### config.mk
export PLATFORM = asap7
export DESIGN_NAME = pixel_frame_writer_flat
export DESIGN_NICKNAME = d
export VERILOG_FILES = /design/src/rtl/pixel_frame_writer_if.sv /design/src/rtl/pixel_frame_writer.sv /design/src/flat_wrapper.sv
export SDC_FILE = /design/constraint.sdc
export NUM_CORES = 1
export LEC_CHECK = 0
export ABC_CLOCK_PERIOD_IN_PS = 680
export BUFFER_PORTS_ARGS = -buffer_cell BUFx4_ASAP7_75t_R
export CAP_MARGIN = 20
export CORE_MARGIN = 3
export CORE_UTILIZATION = 31
export CORNER = WC
export DETAILED_ROUTE_END_ITERATION = 8
export PLACE_DENSITY = 0.52
export SLEW_MARGIN = 20
export SYNTH_ARGS = -nofsm -noshare
export SYNTH_HDL_FRONTEND = slang
export SYNTH_SLANG_ARGS = --single-unit
### constraint.sdc
# times in ps, capacitances in fF
create_clock -name CLK -period 680 [get_ports CLK]
set_input_delay 136 -clock CLK [delete_from_list [all_inputs] [get_ports CLK]]
set_output_delay 136 -clock CLK [all_outputs]
set_load 2 [all_outputs]
### src/rtl/pixel_frame_writer_if.sv
// Pixel-stream sink handshake and result-RAM write port of pixel_frame_writer.
interface pixel_frame_writer_if #(
    parameter int unsigned DATA_W = 8,
    parameter int unsigned ADDR_W = 16
);
    logic              pix_valid;
    logic [DATA_W-1:0] pix_in;
    logic              pix_ready;
    logic              mem_grant;
    logic              mem_we;
    logic [ADDR_W-1:0] mem_addr;
    logic [DATA_W-1:0] mem_dout;

    // Pixel source and memory model side.
    modport master (
        output pix_valid,
        output pix_in,
        input  pix_ready,
        output mem_grant,
        input  mem_we,
        input  mem_addr,
        input  mem_dout
    );

    // Frame writer side.
    modport slave (
        input  pix_valid,
        input  pix_in,
        output pix_ready,
        input  mem_grant,
        output mem_we,
        output mem_addr,
        output mem_dout
    );
endinterface

### src/rtl/pixel_frame_writer.sv
// Buffers processed pixels and writes one frame in raster order to the result RAM.
// Optional FRAME_CHECKSUM_EN adds a 16-bit running sum of the written pixels.
module pixel_frame_writer #(
    parameter int unsigned IMG_W      = 256,
    parameter int unsigned IMG_H      = 256,
    parameter int unsigned ADDR_W     = 16,
    parameter int unsigned DATA_W     = 8,
    parameter int unsigned FIFO_DEPTH = 4
) (
    input  logic                 CLK,
    input  logic                 RST,
    input  logic                 Start,
    pixel_frame_writer_if.slave  bus,
    output logic                 Busy,
    output logic                 Complete
`ifdef FRAME_CHECKSUM_EN
    ,
    output logic [15:0]          checksum
`endif
);

    localparam int unsigned Frame = IMG_W * IMG_H;
    localparam int unsigned CntW  = ADDR_W + 1;
    localparam int unsigned PtrW  = (FIFO_DEPTH > 1) ? $clog2(FIFO_DEPTH) : 1;

    localparam logic [CntW-1:0] FrameCnt = CntW'(Frame);
    localparam logic [CntW-1:0] LastCnt  = CntW'(Frame - 1);
    localparam logic [PtrW:0]   DepthCnt = (PtrW + 1)'(FIFO_DEPTH);

    typedef enum logic [1:0] {
        StIdle,
        StRun,
        StDone
    } state_t;

    state_t            state;
    logic [DATA_W-1:0] fifo_mem [FIFO_DEPTH];
    logic [PtrW-1:0]   rd_ptr;
    logic [PtrW-1:0]   wr_ptr;
    logic [PtrW:0]     fifo_count;
    logic [CntW-1:0]   accept_cnt;
    logic [CntW-1:0]   wr_cnt;
    logic              mem_we;
    logic [ADDR_W-1:0] mem_addr;
    logic [DATA_W-1:0] mem_dout;
    logic              pix_ready;
    logic              push;
    logic              pop;
    logic [DATA_W-1:0] head;

`ifdef FRAME_CHECKSUM_EN
    logic [15:0]       sum;
    assign checksum = sum;
`endif

    // Ready depends only on registered state, so the source may wait on it.
    assign pix_ready = (state == StRun) && (fifo_count < DepthCnt) && (accept_cnt < FrameCnt);
    assign push      = bus.pix_valid && pix_ready;
    assign pop       = (state == StRun) && (fifo_count != '0) && bus.mem_grant;
    assign head      = fifo_mem[rd_ptr];

    assign bus.pix_ready = pix_ready;
    assign bus.mem_we    = mem_we;
    assign bus.mem_addr  = mem_addr;
    assign bus.mem_dout  = mem_dout;

    // Storage needs no reset: occupancy is tracked by fifo_count alone.
    always_ff @(posedge CLK) begin
        if (push) begin
            fifo_mem[wr_ptr] <= bus.pix_in;
        end
    end

    always_ff @(posedge CLK or posedge RST) begin
        if (RST) begin
            state      <= StIdle;
            rd_ptr     <= '0;
            wr_ptr     <= '0;
            fifo_count <= '0;
            accept_cnt <= '0;
            wr_cnt     <= '0;
            mem_we     <= 1'b0;
            mem_addr   <= '0;
            mem_dout   <= '0;
            Busy       <= 1'b0;
            Complete   <= 1'b0;
`ifdef FRAME_CHECKSUM_EN
            sum        <= '0;
`endif
        end else begin
            mem_we <= 1'b0;
            case (state)
                StIdle, StDone: begin
                    if (Start) begin
                        state      <= StRun;
                        rd_ptr     <= '0;
                        wr_ptr     <= '0;
                        fifo_count <= '0;
                        accept_cnt <= '0;
                        wr_cnt     <= '0;
                        Busy       <= 1'b1;
                        Complete   <= 1'b0;
`ifdef FRAME_CHECKSUM_EN
                        sum        <= '0;
`endif
                    end
                end
                StRun: begin
                    if (push) begin
                        wr_ptr     <= wr_ptr + 1'b1;
                        accept_cnt <= accept_cnt + 1'b1;
                    end
                    if (pop) begin
                        rd_ptr   <= rd_ptr + 1'b1;
                        mem_we   <= 1'b1;
                        mem_dout <= head;
                        mem_addr <= wr_cnt[ADDR_W-1:0];
                        wr_cnt   <= wr_cnt + 1'b1;
`ifdef FRAME_CHECKSUM_EN
                        sum      <= sum + 16'(head);
`endif
                        // Final write of the frame: Complete rises with this mem_we pulse.
                        if (wr_cnt == LastCnt) begin
                            state    <= StDone;
                            Busy     <= 1'b0;
                            Complete <= 1'b1;
                        end
                    end
                    case ({push, pop})
                        2'b10:   fifo_count <= fifo_count + 1'b1;
                        2'b01:   fifo_count <= fifo_count - 1'b1;
                        default: fifo_count <= fifo_count;
                    endcase
                end
                default: state <= StIdle;
            endcase
        end
    end

endmodule

### src/flat_wrapper.sv
// flat-port wrapper written by rule: the top's interface ports become plain ports
module pixel_frame_writer_flat 
#(
    parameter int unsigned IMG_W      = 256,
    parameter int unsigned IMG_H      = 256,
    parameter int unsigned ADDR_W     = 16,
    parameter int unsigned DATA_W     = 8,
    parameter int unsigned FIFO_DEPTH = 4
)
  (CLK, RST, Start, Busy, Complete, bus_pix_valid, bus_pix_in, bus_pix_ready, bus_mem_grant, bus_mem_we, bus_mem_addr, bus_mem_dout);
  pixel_frame_writer_if #(.DATA_W(DATA_W), .ADDR_W(ADDR_W)) bus_i ();
  input  logic CLK;
  input  logic RST;
  input  logic Start;
  output logic Busy;
  output logic Complete;
  input wire logic [$bits(bus_i.pix_valid)-1:0] bus_pix_valid;
  input wire logic [$bits(bus_i.pix_in)-1:0] bus_pix_in;
  output wire logic [$bits(bus_i.pix_ready)-1:0] bus_pix_ready;
  input wire logic [$bits(bus_i.mem_grant)-1:0] bus_mem_grant;
  output wire logic [$bits(bus_i.mem_we)-1:0] bus_mem_we;
  output wire logic [$bits(bus_i.mem_addr)-1:0] bus_mem_addr;
  output wire logic [$bits(bus_i.mem_dout)-1:0] bus_mem_dout;
  assign bus_i.pix_valid = bus_pix_valid;
  assign bus_i.pix_in = bus_pix_in;
  assign bus_pix_ready = bus_i.pix_ready;
  assign bus_i.mem_grant = bus_mem_grant;
  assign bus_mem_we = bus_i.mem_we;
  assign bus_mem_addr = bus_i.mem_addr;
  assign bus_mem_dout = bus_i.mem_dout;
  pixel_frame_writer #(.IMG_W(IMG_W), .IMG_H(IMG_H), .ADDR_W(ADDR_W), .DATA_W(DATA_W), .FIFO_DEPTH(FIFO_DEPTH)) u_core (.CLK(CLK), .RST(RST), .Start(Start), .bus(bus_i), .Busy(Busy), .Complete(Complete));
endmodule
==> results.sh, run 1 <==
export IMPL_clk_path_buf_depth=2
export IMPL_synth_ff_type="DFFASRHQNx1"
export IMPL_start_util_pct=31.9
export IMPL_ys_seq_area_share_pct=49.9
export IMPL_worst_pin_slew_ps=232
export IMPL_synthTopCellsByCount="INVx1, DFFASRHQNx1, AO21x1"
export IMPL_crit_path_end_kind="flop"
export IMPL_post_route_period_util_pct=80.3
export IMPL_ioPinCount=41
export IMPL_syn_avg_cell_area_um2=0.140
export IMPL_synth_cells=513
export IMPL_r2r_start="u_core.wr_cnt[0]$_DFFE_PP0P_"
export IMPL_status="finished clean"
export IMPL_gp_congestion=0.517
export IMPL_grt_start_max_net_pins=49
export IMPL_crit_family="simple AND/OR/NAND/NOR gates"
export IMPL_drc=0
export IMPL_cp_arrival_ps=616
export IMPL_max_stage_delay_ps=132
export IMPL_num_antenna_cells=0
export IMPL_wire_per_inst_um=1.90
export IMPL_dr_pass1_iters=4
export IMPL_cts_clk_slew_worst_paths_ps=44
export IMPL_worst_clock_skew_ps=8.08
export IMPL_portBuffers=40
export IMPL_overflow=0
export IMPL_crit_required_ps=750
export IMPL_final_hold_viol_count=0
export IMPL_cts_sinks=102
export IMPL_ys_ff_latch=102
export IMPL_max_freq_ghz=1.83
export IMPL_crit_chain="OR5x1 > OR4x1 > OR3x1 > OR4x2 > NAND2x1"
export IMPL_grt_pass1_wl_um=2200
export IMPL_yosysTopAreaCellShare_pct=36.9
export IMPL_nNetsFinal=616
export IMPL_vias=4602
export IMPL_critPathSlowestCell="DFFASRHQNx1"
export IMPL_fin_crit_ps=546
export IMPL_setup_viol=0
export IMPL_crit_type="flop to flop"
export IMPL_rsz0062_at_grt="no"
export IMPL_std_cell_rows=55
export IMPL_cp_start_kind="flop"
export IMPL_cts_setup_buffers=0
export IMPL_slew_headroom_pct=27.6
export IMPL_cts_tree="done"
export IMPL_cap_violations=0
export IMPL_crit_buf_inv=0
export IMPL_slew_viol_final=0
export IMPL_syn_cell_area_um2=71.9
export IMPL_routed_wl_um=1370
export IMPL_ctsHoldBuffers=0
export IMPL_die_h_um=21.2
export IMPL_synthMostInstantiatedCell="INVx1"
export IMPL_p_leak_nw=774
export IMPL_htreeDepth=3
export IMPL_die_area_um2=451
export IMPL_async_flop_share_pct=68.6
export IMPL_ant_nets=0
export IMPL_ys_types=32
export IMPL_reg2reg_slack_ps=134
export IMPL_grt_pass1_vias=4186
export IMPL_cts_buffers=9
export IMPL_layout_drive_gt1_share_pct=25.9
export IMPL_placed_cell_area_um2=79.7
export IMPL_via_per_inst=6.42
export IMPL_clkLatencyLatePin_ps=98
export IMPL_ir_worst_vdd_mv=1.85
export IMPL_core_area_um2=225
export IMPL_hold_class="primary input to asynchronous set/reset pin"
export IMPL_synthTopCellsByArea="DFFASRHQNx1, DFFHQNx1, AO21x1"
export IMPL_root_buffer="BUFx4"
export IMPL_yosys_area_top_type="DFFASRHQNx1"
export IMPL_syn2layout_area_growth_pct=13.8
export IMPL_r2r_end="u_core.state[1]$_DFFE_PP0P_"
export IMPL_first_iter_violations=124
export IMPL_dp_hpwl_um=957
export IMPL_powerDensity_mw_per_mm2=7200
export IMPL_cts_resized=0
export IMPL_ys_warnings_count=1
export IMPL_reg2regPathDepth=5
export IMPL_grt_usage_pct=3.71
export IMPL_dieWidth_um=21.2
export IMPL_fin_tns_setup_ps=0
export IMPL_worstPathMaxFanout=7
export IMPL_design_area_um2=81.8
## stage by stage
step,worst slack (ps),util [%],std cells,hold WS [ps],total power [mW]
floorplan,167,-,582,79.4,0.464
global placement,144,35.4,699,85.7,0.514
detailed placement,137,35.4,699,85.0,0.516
CTS,134,36.2,715,72.8,0.596
global route,120,36.3,717,71.7,0.618
finish,134,36.3,717,75.8,0.588
## area by class of cell
class	instances	area (um^2)
Clock buffer	14	1.65
Clock inverter	2	0.146
Fill cell	1109	144
Inverter	72	3.19
Multi-Input combinational cell	300	29.8
Sequential cell	102	35.9
Tap cell	110	3.21
Tie cell	70	3.06
Timing Repair Buffer	47	4.78
## metal layers
layer  GRT usage, %  vias up  wire, um  part of all wire [%]
M3             7.05      148       646                    47
M4            0.979       36        66                   4.8
M6                0        0         0                     0
M2             8.54     2624       604                    44
M5             1.49        0        48                   3.5
M1                -     1794         -                     -
M7                0        -         0                     0
## sequential cells by signal (all words and copies together) (netlist names), 2 cells and up
signal and cells:
u_core.wr_ptr 2, u_core.fifo_mem 32, u_core.state 2, u_core.rd_ptr 2
u_core.bus.mem_addr 16, u_core.fifo_count 3, u_core.bus.mem_dout 8, u_core.wr_cnt 17
u_core.accept_cnt 17
## report_power, final
group          switching, mW  total (mW)  internal (mW)
logic                  0.116       0.254          0.137
registers             0.0444       0.255          0.210
clock network         0.0445      0.0799         0.0354
total                  0.205       0.588          0.383
## logic make-up (layout without fill, tap and decap cells)
kind of cell	after synthesis	after routing	share of synthesized area (%)
flops	102	102	49.9
simple gates	143	143	18.0
buf+inv	110	135	8.50
fa+ha+maj	1	1	0.284
other cells	1	70	0.0609
xor+xnor	5	5	1.12
compound gates	151	151	22.1
## placed cells by master, fill, tap and decap left out, types with 9 or more instances in the layout
master | synthesis | routed
AO21x1 | 50 | 50
OR3x1 | 19 | 19
AOI21x1 | 17 | 17
NAND2x1 | 35 | 35
TIEHIx1 | 1 | 70
OA211x2 | 22 | 22
DFFASRHQNx1 | 70 | 70
OR4x1 | 9 | 9
INVx1 | 72 | 70
OA21x2 | 32 | 32
NOR2x1 | 28 | 28
AND2x2 | 23 | 23
AND3x1 | 16 | 16
BUFx4 | 0 | 49
OAI21x1 | 22 | 22
DFFHQNx1 | 32 | 32
## worst register-to-register path, stage by stage, from the launching register on
cell and delay [ps]:
DFFASRHQNx1 132, OR5x1 112, OR4x1 102, OR3x1 60, OR4x2 86, NAND2x1 27
## worst max path at each step
stage	startpoint	end	slack, ps	cells after the start
after floorplan	u_core.wr_cnt[1]$_DFFE_PP0P_	u_core.state[1]$_DFFE_PP0P_	167	7
after global placement	bus_pix_valid	u_core.accept_cnt[1]$_DFFE_PP0P_	144	6
after detailed placement	u_core.wr_cnt[1]$_DFFE_PP0P_	u_core.state[1]$_DFFE_PP0P_	137	5
after CTS	u_core.wr_cnt[0]$_DFFE_PP0P_	u_core.state[1]$_DFFE_PP0P_	134	5
after global routing	u_core.wr_cnt[0]$_DFFE_PP0P_	u_core.state[1]$_DFFE_PP0P_	120	5
final	u_core.wr_cnt[0]$_DFFE_PP0P_	u_core.state[1]$_DFFE_PP0P_	134	5
Note: power is estimated with default switching activity, not from simulation.
==> run 2: changes to the inputs <==
Settings changed: ABC_CLOCK_PERIOD_IN_PS 680 to 450, PLACE_DENSITY 0.52 to 0.53.
Clock period 680 ps to 450 ps, I/O delays scaled along.
==> run 2 against run 1 <==
- the flow now finishes with violations (negative setup slack)
- combinational power rose by 67%
- utilization rose by 2.0 points
- global-route usage hardly changed
- highest routed layer unchanged
==> results.sh, run 2 (synthesized netlist as in run 1, its figures left out) <==
export IMPL_p_leak_nw=860
export IMPL_clkLatencyLatePin_ps=100
export IMPL_vias=4773
export IMPL_worst_clock_skew_ps=8.90
export IMPL_top_regs="u_core.fifo_mem x32, u_core.accept_cnt x17, u_core.wr_cnt x17"
export IMPL_wire_per_inst_um=1.82
export IMPL_m4WireLength_um=70
export IMPL_r2r_end="u_core.fifo_mem[2][1]$_DFFE_PP_"
export IMPL_overflow=0
export IMPL_num_antenna_cells=0
export IMPL_crit_end="u_core.fifo_mem[2][1]$_DFFE_PP_"
export IMPL_violations="negative setup slack"
export IMPL_ioPinCount=41
export IMPL_crit_family="simple AND/OR/NAND/NOR gates"
export IMPL_ir_worst_vdd_mv=3.16
export IMPL_cp_start_kind="flop"
export IMPL_fin_crit_ps=451
export IMPL_htreeDepth=3
export IMPL_final_hold_viol_count=0
export IMPL_worst_pin_slew_ps=166
export IMPL_syn2layout_area_growth_pct=20.0
export IMPL_slew_viol_final=0
export IMPL_dieWidth_um=21.2
export IMPL_gp_congestion=0.528
export IMPL_start_util_pct=31.9
export IMPL_wl_m3_um=674
export IMPL_crit_required_ps=529
export IMPL_cp_arrival_ps=530
export IMPL_placed_cell_area_um2=82.9
export IMPL_setup_viol=3
export IMPL_cp_startpoint="u_core.state[0]$_DFFE_PP0P_"
export IMPL_crit_chain="BUFx3 > OR5x1 > BUFx3 > OR3x1 > BUFx6f > NAND2x1 > OA21x2"
export IMPL_critPathSlowestCell="DFFASRHQNx1"
export IMPL_portBuffers=40
export IMPL_reg2reg_slack_ps=-1
export IMPL_dp_hpwl_um=1010
export IMPL_root_buffer="BUFx4"
export IMPL_dr_pass1_iters=4
export IMPL_r2r_start="u_core.state[0]$_DFFE_PP0P_"
export IMPL_critical_path_depth=7
export IMPL_grt_start_max_net_pins=49
export IMPL_grt_pass1_vias=4298
export IMPL_layout_drive_gt1_share_pct=31.2
export IMPL_drc=0
export IMPL_cpMostUsedCell="BUFx3"
export IMPL_fin_tns_setup_ps=-2.44
export IMPL_clk_path_buf_depth=2
export IMPL_via_per_inst=6.27
export IMPL_cts_tree="done"
export IMPL_first_iter_violations=120
export IMPL_post_route_period_util_pct=100
export IMPL_crit_type="flop to flop"
export IMPL_rsz0062_at_grt="yes"
export IMPL_max_stage_delay_ps=108
export IMPL_crit_buf_inv=3
export IMPL_ant_nets=0
export IMPL_placedCellCount=737
export IMPL_die_area_um2=451
export IMPL_die_h_um=21.2
export IMPL_hold_class="primary input to flop"
export IMPL_worstPathMaxFanout=15
export IMPL_max_freq_ghz=2.22
export IMPL_powerDensity_mw_per_mm2=10700
export IMPL_largest_register="u_core.fifo_mem"
export IMPL_final_cell_mix="INVx1, DFFASRHQNx1, TIEHIx1"
export IMPL_reg2regPathDepth=7
export IMPL_finalCoreUtilization_pct=38.3
export IMPL_crit_path_end_kind="flop"
export IMPL_largest_reg_flops=32
export IMPL_cts_sinks=102
export IMPL_cts_buffers=9
export IMPL_nNetsFinal=660
export IMPL_cts_clk_slew_worst_paths_ps=48
export IMPL_routed_wl_um=1380
export IMPL_grt_pass1_wl_um=2200
export IMPL_layoutNonFillerInstCount=761
export IMPL_routedLengthm2_um=587
export IMPL_post_place_ws_ps=2.66
export IMPL_slew_headroom_pct=48.0
export IMPL_std_cell_rows=55
export IMPL_core_area_um2=225
export IMPL_design_area_um2=86.2
export IMPL_grt_usage_pct=3.70
export IMPL_cap_violations=0
export IMPL_status="finished with violations"
export IMPL_setup_slack_ps=-1.18
==> run 2: metal layers <==
metal | part of all wire [%] | GRT usage [%] | vias up
M5 | 3.7 | 1.58 | 0
M6 | 0 | 0 | 0
M3 | 49 | 7.04 | 158
M4 | 5.1 | 0.903 | 43
M7 | 0 | 0 | -
M2 | 42 | 8.51 | 2690
M1 | - | - | 1882
==> run 2: worst min-delay path: stages <==
cell	delay, ps
BUFx4	30
OR3x1	25
NAND2x1	13
==> run 2: where the power goes <==
part | internal [mW] | leakage [nW] | switching (mW)
logic | 0.227 | 572 | 0.197
clock network | 0.0544 | 34.7 | 0.0742
registers | 0.317 | 253 | 0.0540
==> run 2: worst min-delay path by stage <==
stage	start	to	slack (ps)	cells past startpoint
2_1_floorplan	u_core.Complete$_DFFE_PP0P_	u_core.Complete$_DFFE_PP0P_	79	1
3_3_place_gp	u_core.Complete$_DFFE_PP0P_	u_core.Complete$_DFFE_PP0P_	83	1
3_5_place_dp	u_core.Complete$_DFFE_PP0P_	u_core.Complete$_DFFE_PP0P_	84	1
4_1_cts	RST	u_core.bus.mem_addr[10]$_DFFE_PP0P_	3	2
5_1_grt	Start	u_core.state[1]$_DFFE_PP0P_	22	3
6_report	Start	u_core.state[1]$_DFFE_PP0P_	30	3
==> run 2: what timing repair did <==
action / 4_1_cts / 5_1_grt
setup buffers: 4 / 3
setup endpoints to repair: 3 / 35
hold endpoints to repair: 0 / 2
pin swaps: 4 / 4
resized for setup: 4 / 7
hold buffers: 0 / 1
==> run 2: stage by stage <==
stage | hold WS, ps | total power, mW
after floorplan | 79.3 | 0.703
after global placement | 82.8 | 0.798
after detailed placement | 84.3 | 0.802
after CTS | 3.02 | 0.931
after global routing | 22.1 | 0.967
final | 29.7 | 0.925
==> run 2: final cells by class <==
type                       instances  area, um^2
tap                              110        3.21
fill                            1086         139
clock buffer                      11        1.47
tie                               70        3.06
inverter                          72        3.19
multi-input combinational        300        30.3
timing repair buffer              91        8.46
clock inverter                     5       0.700
sequential                       102        35.9
